--- src/rtl/mem_dma_pkg.sv ---
// Shared types and constants for the mem_dma word-copy engine.
// Optional fill mode is enabled by defining MEM_DMA_FILL_EN.
package mem_dma_pkg;

  localparam int LENW_DEF = 16;
  localparam logic [3:0] WSTRB_FULL = 4'hF;

  typedef enum logic [1:0] {
    S_IDLE  = 2'd0,
    S_RUN   = 2'd1,
    S_DRAIN = 2'd2,
    S_FIN   = 2'd3
  } state_t;

endpackage

--- src/rtl/mem_dma.sv ---
// Word copy/fill DMA initiator over a 1-cycle-latency read port and a no-backpressure write port.
// Fill mode exists only when MEM_DMA_FILL_EN is defined; otherwise fill/pattern are ignored.
module mem_dma
  import mem_dma_pkg::*;
#(
  parameter int LENW = LENW_DEF
) (
  input  logic            clk,
  input  logic            resetb,
  input  logic            start,
  input  logic [31:2]     src,
  input  logic [31:2]     dst,
  input  logic [LENW-1:0] len,
  input  logic            fill,
  input  logic [31:0]     pattern,
  output logic            busy,
  output logic            done,
  output logic            rready,
  output logic [31:2]     raddr,
  input  logic            rresp,
  input  logic [31:0]     rdata,
  output logic            wready,
  output logic [31:2]     waddr,
  output logic [31:0]     wdata,
  output logic [3:0]      wstrb
);

  state_t          r_state;
  logic [31:2]     r_src;
  logic [31:2]     r_dst;
  logic [LENW-1:0] r_len;
  logic [LENW-1:0] r_cnt;
  logic [LENW-1:0] r_ridx;
  logic            r_rd_out;

  logic            w_fill;
  logic [31:0]     w_pat;
  logic            w_run;
  logic            w_act;
  logic            w_last;
  logic            w_rd;
  logic            w_wr;

`ifdef MEM_DMA_FILL_EN
  logic        r_fill;
  logic [31:0] r_pat;

  always_ff @(posedge clk or negedge resetb) begin
    if (!resetb) begin
      r_fill <= 1'b0;
      r_pat  <= '0;
    end else if (r_state == S_IDLE && start) begin
      r_fill <= fill;
      r_pat  <= pattern;
    end
  end

  assign w_fill = r_fill;
  assign w_pat  = r_pat;
`else
  logic w_unused_fill;

  assign w_unused_fill = ^{fill, pattern};
  assign w_fill        = 1'b0;
  assign w_pat         = '0;
`endif

  assign w_run  = (r_state == S_RUN);
  assign w_act  = w_run | (r_state == S_DRAIN);
  assign w_last = (r_cnt == r_len - LENW'(1));
  assign w_rd   = w_run & ~w_fill;

  // Copy writes are slaved to the read response; fill writes run freely.
  assign w_wr = w_fill ? w_run : (w_act & r_rd_out & rresp);

  assign busy   = w_act;
  assign done   = (r_state == S_FIN);
  assign rready = w_rd;
  assign raddr  = r_src + 30'(r_cnt);
  assign wready = w_wr;
  assign waddr  = r_dst + 30'(w_fill ? r_cnt : r_ridx);
  assign wdata  = w_fill ? w_pat : rdata;
  assign wstrb  = WSTRB_FULL;

  always_ff @(posedge clk or negedge resetb) begin
    if (!resetb) begin
      r_state  <= S_IDLE;
      r_src    <= '0;
      r_dst    <= '0;
      r_len    <= '0;
      r_cnt    <= '0;
      r_ridx   <= '0;
      r_rd_out <= 1'b0;
    end else begin
      r_rd_out <= w_rd;
      if (w_rd) r_ridx <= r_cnt;
      unique case (r_state)
        S_IDLE: begin
          if (start) begin
            r_src   <= src;
            r_dst   <= dst;
            r_len   <= len;
            r_cnt   <= '0;
            r_state <= (len == '0) ? S_FIN : S_RUN;
          end
        end
        S_RUN: begin
          r_cnt <= r_cnt + LENW'(1);
          if (w_last) r_state <= w_fill ? S_FIN : S_DRAIN;
        end
        S_DRAIN: begin
          if (w_wr) r_state <= S_FIN;
        end
        S_FIN: begin
          r_state <= S_IDLE;
        end
        default: begin
          r_state <= S_IDLE;
        end
      endcase
    end
  end

endmodule

--- config.mk ---
export PLATFORM = asap7
export DESIGN_NAME = mem_dma
export DESIGN_NICKNAME = d
export VERILOG_FILES = /design/src/rtl/mem_dma_pkg.sv /design/src/rtl/mem_dma.sv
export SDC_FILE = /design/constraint.sdc
export NUM_CORES = 1
export LEC_CHECK = 0
export BUFFER_PORTS_ARGS = -buffer_cell BUFx3_ASAP7_75t_R
export CORE_ASPECT_RATIO = 1.4
export CORE_MARGIN = 3
export CORE_UTILIZATION = 59
export CORNER = TC
export DETAILED_ROUTE_END_ITERATION = 10
export PLACE_DENSITY = 0.89
export SLEW_MARGIN = 40
export SYNTH_ARGS = -nofsm -noshare
export SYNTH_HDL_FRONTEND = slang
export SYNTH_SLANG_ARGS = --single-unit
export TNS_END_PERCENT = 100
--- constraint.sdc ---
# times in ps, capacitances in fF
create_clock -name clk -period 690 [get_ports clk]
set_input_delay 0 -clock clk [delete_from_list [all_inputs] [get_ports clk]]
set_output_delay 0 -clock clk [all_outputs]
set_load 5 [all_outputs]
# After elaboration in Yosys (flattened, before gate mapping)
# Cells that the tools add are included.
# word_totals
reg_bits	111
in_bits	145
out_inout_bits	100
elab_cells	34
# op_classes
n_addsub	4
eq_ne	7
mux	7
bitwise	3
reduce_logical	6
# op_table
operator	count
$add A30 B16 Y30	2
$pmux W16 S2	1
$add A16 B1 Y16 const B	1
$eq A16 B16 Y1	1
$logic_not A16 Y1	1
$mux W16	1
$sub A16 B1 Y16 const B	1
$mux W2	4
$pmux W2 S4	1
$eq A2 B2 Y1 const B	2
$ne A2 B1 Y1 const B	2
$reduce_and A2 Y1	2
$reduce_and A3 Y1	1
$and A1 B1 Y1	2
$eq A2 B1 Y1 const B	1
$logic_not A2 Y1	1
$ne A2 B2 Y1 const B	1
$reduce_bool A2 Y1	1
$or A1 B1 Y1	1

# Longest topological paths before layout
# Gate-level depths: netlist of run 1.
# logic_depth
depth_word	6
mapped_depth	11
mapped_depth_nobuf	10

# Worst setup path after synthesis of run 1
# Ideal clock, no wire load.
# synth_path
path_type	register to output
startpoint	register r_cnt[1]
endpoint	output port raddr[28] (netlist bit)
t_arrival_ps	448.2
required_time_ps	690.0
slack_ps	241.8
stages_incl_launch_ff	11
n_path_buf	0
path_cell_list	DFFASRHQNx1 INVx1 FAx1 MAJx2 MAJx2 OA221x2 OR5x1 AND3x2 OR4x1 OR3x1 XOR2x2
# synth_via
elab_chain_len	1
# synth_rtl
item	line_no	text
start, declared	mem_dma.sv:32	logic [LENW-1:0] r_cnt;
start signal, assigned	mem_dma.sv:108	r_cnt <= r_cnt + LENW'(1);
$add A30 B16 Y30	mem_dma.sv:79	assign raddr = r_src + 30'(r_cnt);
end, declared	mem_dma.sv:19	output logic [31:2] raddr,
# Every way passes these cells.

# Final worst setup path of run 1
# Ends and elaborated chain as after synthesis.

==> summary.md, run 1 <==
| Metric | Value |
|---|---|
| Status | finished clean |
| CTS Sinks | around 110 |
| Post-layout util | 0.8180 |
| Setup crit end kind | primary output |
| Largest net degree at the start of global routing | 88 |
| Setup Viol. Count Final | 0 |
| Max Slew Vio Count | 0 |
| Total GRT Usage | 0.08671 |
| Final period util | 0.8481 |
| Top cell type's share of synthesized area | 0.3649 |
| Share of layout cells above drive strength 1 | 0.5354 |
| Area grow syn2layout | 35.26% |
| Setup WS pre-CTS | just under 200 ps |
| Switching Share | 0.4206 |
| Total number of vias | about 10k |
| Pwr Density | ~5600 nW/um^2 |
| Top cells by instance count after synthesis | DFFASRHQNx1, AO21x1, NOR2x1 |
| Seq/Total Area, Yosys | 0.3649 |
| Drt first-iter violations | between 300 and 400 |
| Number of global-route vias before repair | a little under 9k |
| Wire length on M3 | roughly 1800 microns |
| Maxcap violations | 0 |
| Pint | slightly above 0.5 mW |
| Synthesized instance count | between 800 and 900 |
| Area contributors post-synth | DFFASRHQNx1, XOR2x2, XNOR2x2 |
| Setup bufs post-CTS | 0 |
| YS warnings | 1 |
| CTS tree | done |
| Clock Pin Slew Worst Setup and Hold Paths | approximately 35 ps |
| First-pass DRT Iterations | 4 |
| H-tree lvl count | 3 |
| Critical Path RT | 690 ps |
| Placed inst area | roughly 130 sq um |
| Post-DR vias/cell | 6.916 |
| Hold Crit Class | in2out |
| M2 wire length | just under 1000 microns |
| Unrepaired setup endpoints after global routing | no |
| Post-Syn Area | ~120 sq um |
| First-pass GRT wire length | between 4000 and 5000 microns |
| # DRC | 0 |
| Post-route cell area | ~160 sq um |
| Fill count | between 700 and 800 |
| Crit-path most repeated cell | MAJx2 |
| Global placement routability congestion | 0.5527 |
| Area leader, netlist | DFFASRHQNx1 |
| Port Buffer Count | 143 |
| Sequential group share of total power | 0.293 |
| Grt ovf | 0 |
| CP Launch Type | flip-flop |
| Final net count | 1,470 |
| Syn Area/Cell | approximately 0.14 sq um |
| Final worst slack | roughly 100 ps |
| # rows | 60 |
| CP delay by family, top | simple AND/OR/NAND/NOR gates |
| DIE WIDTH | around 18 microns |
| Worst path slowest cell | DFFASRHQNx1 |
| # diodes | 0 |
| Die height | roughly 23 microns |
| Critical path fanouts, max | 7 |
| HPWL after detailed placement | 2045 microns |
| Combinational share of power | 0.583 |
| Kind of critical path | reg2out |
| Synth unique cells | 39 |
| # IOs | 245 |
| M4 wire length | between 400 and 500 microns |
| Post-detailed-routing wire length | 3430 microns |
| Clock power share | 0.124 |
| Count leader, synth | DFFASRHQNx1 |
| NetSw | 0.3671 mW |
| Lkg Pwr | 117.1 nW |
| WL/cell | between 2 and 2.5 microns |
| CP arrival | approximately 590 ps |
| CTS Buf Count | 9 |
| Die area | roughly 400 sq um |
| Ys flop type | DFFASRHQNx1 |
| Max frequency | 1709 MHz |
| Worst Tran Pin Value | ~160 ps |
| Synth async-reset ratio | 1.000 |
| Area of the core | between 150 and 200 sq um |
| Flops & latches, synth | between 100 and 150 |
| Crit-path cells | INVx1, FAx1, MAJx2, MAJx2, OA221x2, OR5x1, AND3x2, OR4x1, OR3x1, XOR2x2, BUFx3 |
| Final Hold Violating Endpoints | 0 |
| Initial Util | 0.6047 |
| Clk_skew | between 7 and 8 ps |
| Post-route setup TNS | 0 ps |
| Minimum clock period | approximately 590 ps |
| Fin Hold WS | 0.1007 ps |
| Max VDD drop | between 2 and 2.5 mV |
| Root Buffer | BUFx4 |
| Clock Tree Buf Depth | 2 |
| ANT nets after route | 0 |
| Insertion delay to the later sink of the worst-skew pair | a little over 70 ps |
| Slew margin rel. | 0.4884 |
| CP peak stage delay | around 90 ps |
| CP bufs+invs | 2 |
[power by group through the flow]
stage	logic (mW)	registers [mW]	clock network (mW)
after global routing	0.525	0.258	0.112
final	0.509	0.256	0.108
after CTS	0.491	0.253	0.106
after global placement	0.453	0.257	0
after detailed placement	0.458	0.258	0
after floorplan	0.386	0.230	0
[flip-flops by register name (all words and copies together), names as in the netlist]
name / cells
r_len: 16
r_cnt: 16
r_state: 2
r_dst: 30
r_rd_out: 1
r_ridx: 16
r_src: 30
[layer usage]
metal,part of all wire,global-route usage
M6,0,0.0005952
M4,0.13,0.03623
M5,0.050,0.02973
M3,0.54,0.1916
M7,0,0
M2,0.28,0.1621
[kinds of logic (layout without fill, tap and decap cells)]
kind of cell    count (synthesis)  in the layout  share of synthesized area
compound gates                172            172                     0.1559
xor+xnor                      110            110                     0.1534
fa+ha+maj                      25             25                    0.02971
buf+inv                       115            505                    0.06751
flops                         111            111                     0.3649
other cells                     1            115                  0.0003793
simple gates                  290            290                     0.2283
[timing repair]
action	4_1_cts	5_1_grt
resized for setup	0	0
hold buffers	230	78
endpoints found under the hold margin	126	81
[worst paths after layout]
path	from	endpoint	slack [ps]	cells after the start
setup / recovery	r_cnt[1]	raddr[28]	105	11
setup reg to reg	r_state[0]	r_state[1]	258	8
max in group asynchronous	resetb	r_src[27]	528	10
hold / removal	rdata[29]	wdata[29]	0.1	0
hold reg to reg	r_ridx[14]	r_ridx[14]	66	1
min in group asynchronous	resetb	r_dst[24]	15	7
[per-stage QoR]
step	total power [mW]	std cells
after floorplan	0.6166	938
after global placement	0.7092	1118
after detailed placement	0.7157	1120
after CTS	0.8495	1366
after global routing	0.8953	1448
final	0.8729	1448
[cell usage in the layout (no fill, tap or decap), types with 7 or more instances in the layout]
| cell type | count |
|---|---|
| BUFx2 | 308 |
| INVx1 | 28 |
| OR3x1 | 33 |
| NAND2x1 | 37 |
| DFFASRHQNx1 | 111 |
| OR4x1 | 26 |
| AND3x1 | 29 |
| AND2x2 | 36 |
| AO21x1 | 92 |
| BUFx3 | 146 |
| NOR2x1 | 85 |
| TIEHIx1 | 115 |
| BUFx4 | 9 |
| OR2x2 | 25 |
| AOI21x1 | 14 |
| XNOR2x2 | 53 |
| OA21x2 | 23 |
| MAJx2 | 23 |
| XOR2x2 | 54 |
| OAI21x1 | 12 |
| OA211x2 | 7 |
| OA22x2 | 7 |
[layout make-up]
class / count / area [sq um] / share of cell area
well taps: 120 / 3.499 / 0.02243
clock buffers: 11 / 1.327 / 0.008505
clock inverters: 5 / 0.4666 / 0.002991
tie cells: 115 / 5.030 / 0.03225
repair buffers: 461 / 36.95 / 0.2368
flip-flops and latches: 111 / 42.08 / 0.2697
inverters: 28 / 1.225 / 0.007851
multi-input cells: 597 / 65.42 / 0.4194
Power figures use the tool's default switching activity.
==> run 2: changes to the inputs <==
--- a/config.mk
+++ b/config.mk
@@ -8,10 +8,10 @@
 export BUFFER_PORTS_ARGS = -buffer_cell BUFx3_ASAP7_75t_R
 export CORE_ASPECT_RATIO = 1.4
 export CORE_MARGIN = 3
-export CORE_UTILIZATION = 59
+export CORE_UTILIZATION = 49
 export CORNER = TC
 export DETAILED_ROUTE_END_ITERATION = 10
-export PLACE_DENSITY = 0.89
+export PLACE_DENSITY = 0.79
 export SLEW_MARGIN = 40
 export SYNTH_ARGS = -nofsm -noshare
 export SYNTH_HDL_FRONTEND = slang
==> constraint.sdc (replaced) <==
# times in ps, capacitances in fF
create_clock -name clk -period 472 [get_ports clk]
set_input_delay 0 -clock clk [delete_from_list [all_inputs] [get_ports clk]]
set_output_delay 0 -clock clk [all_outputs]
set_load 5 [all_outputs]
==> run 2 against run 1 <==
Net effect: power increased by 52%; utilization decreased by 11 points; combinational power increased by 62%; the run now ends with setup timing unresolved; largest cell class unchanged; non-clock buffer count increased by 71; final cell count increased by 5.7%.
==> summary.md, run 2 (synthesis gave the netlist of run 1 again) <==
| Metric | Value |
|---|---|
| Status | finished with violations |
| Switching Share | 0.4100 (-0.01063) |
| CTS Sinks | 111 (unchanged) |
| CP Launch Type | flip-flop |
| Total number of vias | 10.00k (-0.13%) |
| Number of global-route vias before repair | 8,927 (+1.9%) |
| Fill count | 1,046 (+42%) |
| Clk_skew | 5.745 ps (-2.173 ps) |
| H-tree lvl count | 3 (unchanged) |
| Setup crit end kind | primary output |
| Die height | 24.15 microns (+7.1%) |
| Final Hold Violating Endpoints | 0 (unchanged) |
| NetSw | 0.5424 mW (+48%) |
| Final net count | 1,541 (+4.8%) |
| Clock power share | 0.111 (-0.013) |
| Final worst slack | -34.10 ps (-138.9 ps) |
| Minimum clock period | a little over 500 ps |
| Clock Pin Slew Worst Setup and Hold Paths | 33 ps (-2 ps) |
| Fin Hold WS | 0.1008 ps (+0.00006800 ps) |
| Area grow syn2layout | 41.77% |
| Worst Tran Pin Value | 213.0 ps (+49.29 ps) |
| DIE WIDTH | 18.97 microns (+6.4%) |
| First-pass GRT wire length | 4643 microns (+2.5%) |
| Hold Crit Class | in2out |
| # DRC | 0 (unchanged) |
| Total GRT Usage | 0.07826 (-0.008450) |
| Lkg Pwr | 128.0 nW (+9.3%) |
| Sequential group share of total power | 0.264 (-0.029) |
| Drt first-iter violations | 263 (-23%) |
| CTS tree | done |
| Post-DR vias/cell | 6.533 (-5.5%) |
| Commonest non-fill, non-tap cells in the layout | BUFx2, BUFx3, TIEHIx1 |
| Die area | 458.0 sq um (+14%) |
| CP arrival | 506 ps (-79 ps) |
| Final period util | 1.072 |
| # diodes | 0 (unchanged) |
| HPWL after detailed placement | 2140 microns (+4.6%) |
| Clock Tree Buf Depth | 2 (unchanged) |
| Setup Viol. Count Final | 19 (+19) |
| FF+latch area | 42.08 sq um (unchanged) |
| Post-route setup TNS | -320.9 ps (-320.9 ps) |
| Commonest non-fill, non-tap cell in the layout | BUFx2 |
| Max VDD drop | 3.296 mV (+38%) |
| ANT nets after route | 0 (unchanged) |
| WL/cell | 2.114 microns (-11%) |
| First-pass DRT Iterations | 4 (unchanged) |
| Kind of critical path | reg2out |
| Largest net degree at the start of global routing | 85 (-3.4%) |
| Insertion delay to the later sink of the worst-skew pair | 72 ps (about the same) |
| Pint | 0.7805 mW (+54%) |
| Max Slew Vio Count | 0 (unchanged) |
| Critical path fanouts, max | 3 (-4) |
| Critical Path RT | 472 ps (-218 ps) |
| Grt ovf | 0 (unchanged) |
| Setup WS pre-CTS | 18.59 ps (-176.4 ps) |
| Max frequency | 1976 MHz |
| Area of the core | 230.0 sq um (+21%) |
| Failing checks | setup timing |
| Post-detailed-routing wire length | 3237 microns (-5.6%) |
| CTS Buf Count | 9 (unchanged) |
| Port Buffer Count | 143 (unchanged) |
| Pwr Density | 8092 nW/um^2 (+45%) |
| Final Power | 1.323 mW (+52%) |
| Multi-input combinational cell area | 65.58 sq um (+0.25%) |
| Initial Util | 0.5015 (-0.1033) |
| Share of layout cells above drive strength 1 | 0.5618 (+0.02644) |
| Maxcap violations | 0 (unchanged) |
| Combinational share of power | 0.624 (+0.041) |
| Slew margin rel. | 0.3343 (-0.1540) |
| # IOs | 245 (unchanged) |
| Unrepaired setup endpoints after global routing | yes |
| Top flop regs | r_dst (30), r_src (30) |
| Global placement routability congestion | 0.5736 (+3.8%) |
| Root Buffer | BUFx4 |
| # rows | 66 (+10%) |
[run 2: path summary, 6_finish.rpt]
kind | start | endpoint | slack [ps] | cells past startpoint
max | r_src[3] | raddr[28] | -34 | 11
min | rdata[2] | wdata[2] | 0.1 | 0
max reg2reg | r_cnt[4] | r_cnt[15] | 111 | 8
min reg2reg | r_ridx[14] | r_ridx[14] | 66 | 1
max in group asynchronous | resetb | r_src[27] | 388 | 6
min in group asynchronous | resetb | r_cnt[7] | 19 | 6
[run 2: critical path, cell delays in order, from the launching register on]
cell and delay [ps]:
DFFASRHQNx1 74, INVx2 18, FAx1 27, MAJx2 34
MAJx2 30, OA221x2 39, OR5x1 42, AND3x4 27
OR4x1 46, OR3x1 38, XOR2x2 37, BUFx6f 19
[run 2: layout make-up]
class	instances	share of cell area
flip-flops and latches	111	0.2574
inverters	28	0.007758
multi-input cells	597	0.4011
repair buffers	532	0.2685
well taps	132	0.02354
clock buffers	9	0.005618
tie cells	115	0.03077
clock inverters	7	0.005350
[run 2: routing by layer]
layer | wire (microns) | global-route usage | share of wire
M2 | 1024 | 0.1492 | 0.32
M3 | 1655 | 0.1658 | 0.51
M4 | 403 | 0.03834 | 0.12
M5 | 152 | 0.02590 | 0.047
M6 | 1 | 0.0006589 | 0.00031
M7 | 0 | 0 | 0
[run 2: power groups by stage]
stage               Combinational, mW  Clock [mW]  Sequential (mW)
floorplan                       0.564           0            0.337
global placement                0.702           0            0.359
detailed placement              0.705           0            0.360
CTS                             0.784       0.147            0.350
global route                    0.857       0.155            0.354
finish                          0.826       0.147            0.350
[run 2: timing repair]
action,in CTS,in global routing
setup buffers,21,32
pin swaps,43,43
gates resized for setup,41,21
hold endpoints to repair,133,69
hold buffers,239,69
endpoints found under the setup margin,19,26
[run 2: stage by stage]
stage | utilization | std cells | cell area, sq um
4_1_cts | 0.6741 | 1430 | 155.0
5_1_grt | 0.7109 | 1531 | 163.5
2_1_floorplan | - | 938 | 120.3
3_5_place_dp | 0.5772 | 1154 | 132.7
6_report | 0.7109 | 1531 | 163.5
3_3_place_gp | 0.5772 | 1154 | 132.7
==> run 3: changes to the inputs <==
--- a/config.mk
+++ b/config.mk
@@ -8,10 +8,10 @@
 export BUFFER_PORTS_ARGS = -buffer_cell BUFx3_ASAP7_75t_R
 export CORE_ASPECT_RATIO = 1.4
 export CORE_MARGIN = 3
-export CORE_UTILIZATION = 49
+export CORE_UTILIZATION = 59
 export CORNER = TC
 export DETAILED_ROUTE_END_ITERATION = 10
-export PLACE_DENSITY = 0.79
+export PLACE_DENSITY = 0.89
 export SLEW_MARGIN = 40
 export SYNTH_ARGS = -nofsm -noshare
 export SYNTH_HDL_FRONTEND = slang
==> constraint.sdc (replaced) <==
# times in ps, capacitances in fF
create_clock -name clk -period 645 [get_ports clk]
set_input_delay 0 -clock clk [delete_from_list [all_inputs] [get_ports clk]]
set_output_delay 0 -clock clk [all_outputs]
set_load 5 [all_outputs]
==> run 3 against run 2 <==
Net effect: the run now ends clean; clock power down 20%; non-clock buffer count down 76; combinational power down 35%; clock skew up 1.5 ps; critical path depth unchanged; final cell count down 5.7%; clock-buffer cell count up 3; die area down 12%; worst setup slack better by 96 ps.
==> summary.md, run 3 (synthesis gave the netlist of run 1 again) <==
| Metric | Value |
|---|---|
| Area grow syn2layout | 34.15% |
| Fill count | 785 (-25%) |
| Minimum clock period | around 600 ps |
| CTS Buf Count | 9 (unchanged) |
| First-pass DRT Iterations | 6 (+2) |
| Post-route cell area | 154.7 sq um (-5.4%) |
| Worst path slowest cell | DFFASRHQNx1 |
| # rows | 60 (-9.1%) |
| Die area | 401.6 sq um (-12%) |
| FF+latch area | 42.08 sq um (unchanged) |
| CP Depth | 11 (unchanged) |
| Slew margin rel. | 0.4102 (+0.07583) |
| Area of the core | 190.7 sq um (-17%) |
| Placed inst area | 130.3 sq um (-1.8%) |
| Drt first-iter violations | 233 (-11%) |
| Worst Tran Pin Value | 188.7 ps (-24.27 ps) |
| Lkg Pwr | 114.5 nW (-11%) |
| CP arrival | 583 ps (+77 ps) |
| Crit-path most repeated cell | MAJx2 |
| Final Hold Violating Endpoints | 0 (unchanged) |
| H-tree lvl count | 3 (unchanged) |
| CTS tree | done |
| Number of global-route vias before repair | 8,555 (-4.2%) |
| CTS Sinks | 111 (unchanged) |
| CP peak stage delay | 87 ps (+13 ps) |
| Post-detailed-routing wire length | 3262 microns (+0.77%) |
| Kind of critical path | reg2out |
| Top flop regs | r_dst (30), r_src (30) |
| Total number of vias | 9,876 (-1.3%) |
| Max frequency | around 1700 MHz |
| Initial Util | 0.6047 (+0.1033) |
| Max Slew Vio Count | 0 (unchanged) |
| Die height | 22.54 microns (-6.7%) |
| ANT nets after route | 0 (unchanged) |
| First-pass GRT wire length | 4475 microns (-3.6%) |
| Maxcap violations | 0 (unchanged) |
| Setup crit end kind | primary output |
| HPWL after detailed placement | 2033 microns (-5.0%) |
| Post-route setup TNS | 0 ps (+320.9 ps) |
| Final net count | 1,465 (-4.9%) |
| Setup Viol. Count Final | 0 (-19) |
| Clock Tree Buf Depth | 2 (unchanged) |
| Share of layout cells above drive strength 1 | 0.5336 (-0.02819) |
| Post-DR vias/cell | 6.844 (+4.8%) |
| Setup bufs post-CTS | 0 (-100%) |
| # diodes | 0 (unchanged) |
| # DRC | 0 (unchanged) |
| Pwr Density | 5994 nW/um^2 (-26%) |
| Port Buffer Count | 143 (unchanged) |
| Hold Crit Class | in2out |
| Hold_buf cts | 229 (-4.2%) |
| Commonest non-fill, non-tap cells in the layout | BUFx2, BUFx3, TIEHIx1 |
| Largest net degree at the start of global routing | 72 (-15%) |
| Total GRT Usage | 0.08582 (+0.007562) |
| R2R Path Start | r_state[1] |
| Crit-path cells | INVx1, FAx1, MAJx2, MAJx2, OA221x2, OR5x1, AND3x2, OR4x1, OR3x1, XOR2x2, BUFx3 |
| R2r setup slk | 236 ps (+125 ps) |
| Critical Path RT | 645 ps (+173 ps) |
| Root Buffer | BUFx4 |
| WL/cell | 2.261 microns (+6.9%) |
| Worst R2R End | r_src[3] |
| Multi-input combinational cell area | 65.42 sq um (-0.24%) |
| # IOs | 245 (unchanged) |
| CP bufs+invs | 2 (unchanged) |
| Unrepaired setup endpoints after global routing | no |
| R2R depth | 5 (-3) |
| Global placement routability congestion | 0.5543 (-3.4%) |
| Clk_skew | 7.256 ps (+1.511 ps) |
| Commonest non-fill, non-tap cell in the layout | BUFx2 |
| Critical path fanouts, max | 7 (+4) |
| Clock Pin Slew Worst Setup and Hold Paths | 32 ps (about the same) |
| Worst Setup SP | r_cnt[1] |
| Status | finished clean |
| CP Launch Type | flip-flop |
| Crit path capture | raddr[28] |
| Max VDD drop | 2.364 mV (-28%) |
| Final period util | 0.9045 |
| Grt ovf | 0 (unchanged) |
| CP delay by family, top | simple AND/OR/NAND/NOR gates |
| Insertion delay to the later sink of the worst-skew pair | 70 ps (-2 ps) |
| DIE WIDTH | 17.82 microns (-6.1%) |
-- run 3: how the worst min path moves through the flow --
stage | startpoint | to | slack, ps | depth (start not counted)
6_report | rdata[1] | wdata[1] | 0.1 | 0
5_1_grt | rdata[24] | wdata[24] | 0.1 | 0
4_1_cts | dst[17] | r_dst[17] | -37 | 3
3_5_place_dp | rdata[0] | wdata[0] | 0.1 | 0
3_3_place_gp | rdata[0] | wdata[0] | 0.1 | 0
2_1_floorplan | resetb | r_cnt[0] | -21 | 0
-- run 3: worst register-to-register path: stages, from the launching register on --
cell and delay (ps):
DFFASRHQNx1 118, AND3x1 111, BUFx3 76, AND2x2 55, BUFx2 18, AO21x1 15
-- run 3: per-stage QoR --
step | utilization | hold slack [ps] | total power, mW | setup slack, ps | cells
after floorplan | - | -21.16 | 0.6596 | 196.8 | 938
after global placement | 0.6833 | 0.1027 | 0.7585 | 154.9 | 1119
after detailed placement | 0.6834 | 0.1027 | 0.7639 | 146.6 | 1119
after CTS | 0.7810 | -37.26 | 0.9091 | 64.42 | 1364
after global routing | 0.8112 | 0.1222 | 0.9532 | 47.02 | 1443
final | 0.8112 | 0.1008 | 0.9273 | 61.57 | 1443
-- run 3: where the power goes --
group / leakage (nW) / total (mW) / switching (mW) / internal (mW)
registers: 19.4 / 0.273 / 0.0653 / 0.208
clock network: 2.30 / 0.117 / 0.0699 / 0.0474
logic: 92.8 / 0.537 / 0.248 / 0.289
total: 114 / 0.927 / 0.383 / 0.544
-- run 3: cell type report --
cell class              instances  area share
flip-flops and latches        111      0.2720
clock buffers                  12    0.009895
well taps                     120     0.02262
clock inverters                 4    0.001885
multi-input cells             597      0.4229
tie cells                     115     0.03251
inverters                      28    0.007916
repair buffers                456      0.2303
-- run 3: per-layer routing --
metal	GRT usage	up-vias	routed length [microns]
M1	-	3617	-
M2	0.1565	5297	906
M3	0.1891	806	1777
M4	0.04249	150	444
M5	0.02775	6	132
M6	0.0005952	0	0
M7	0	-	0
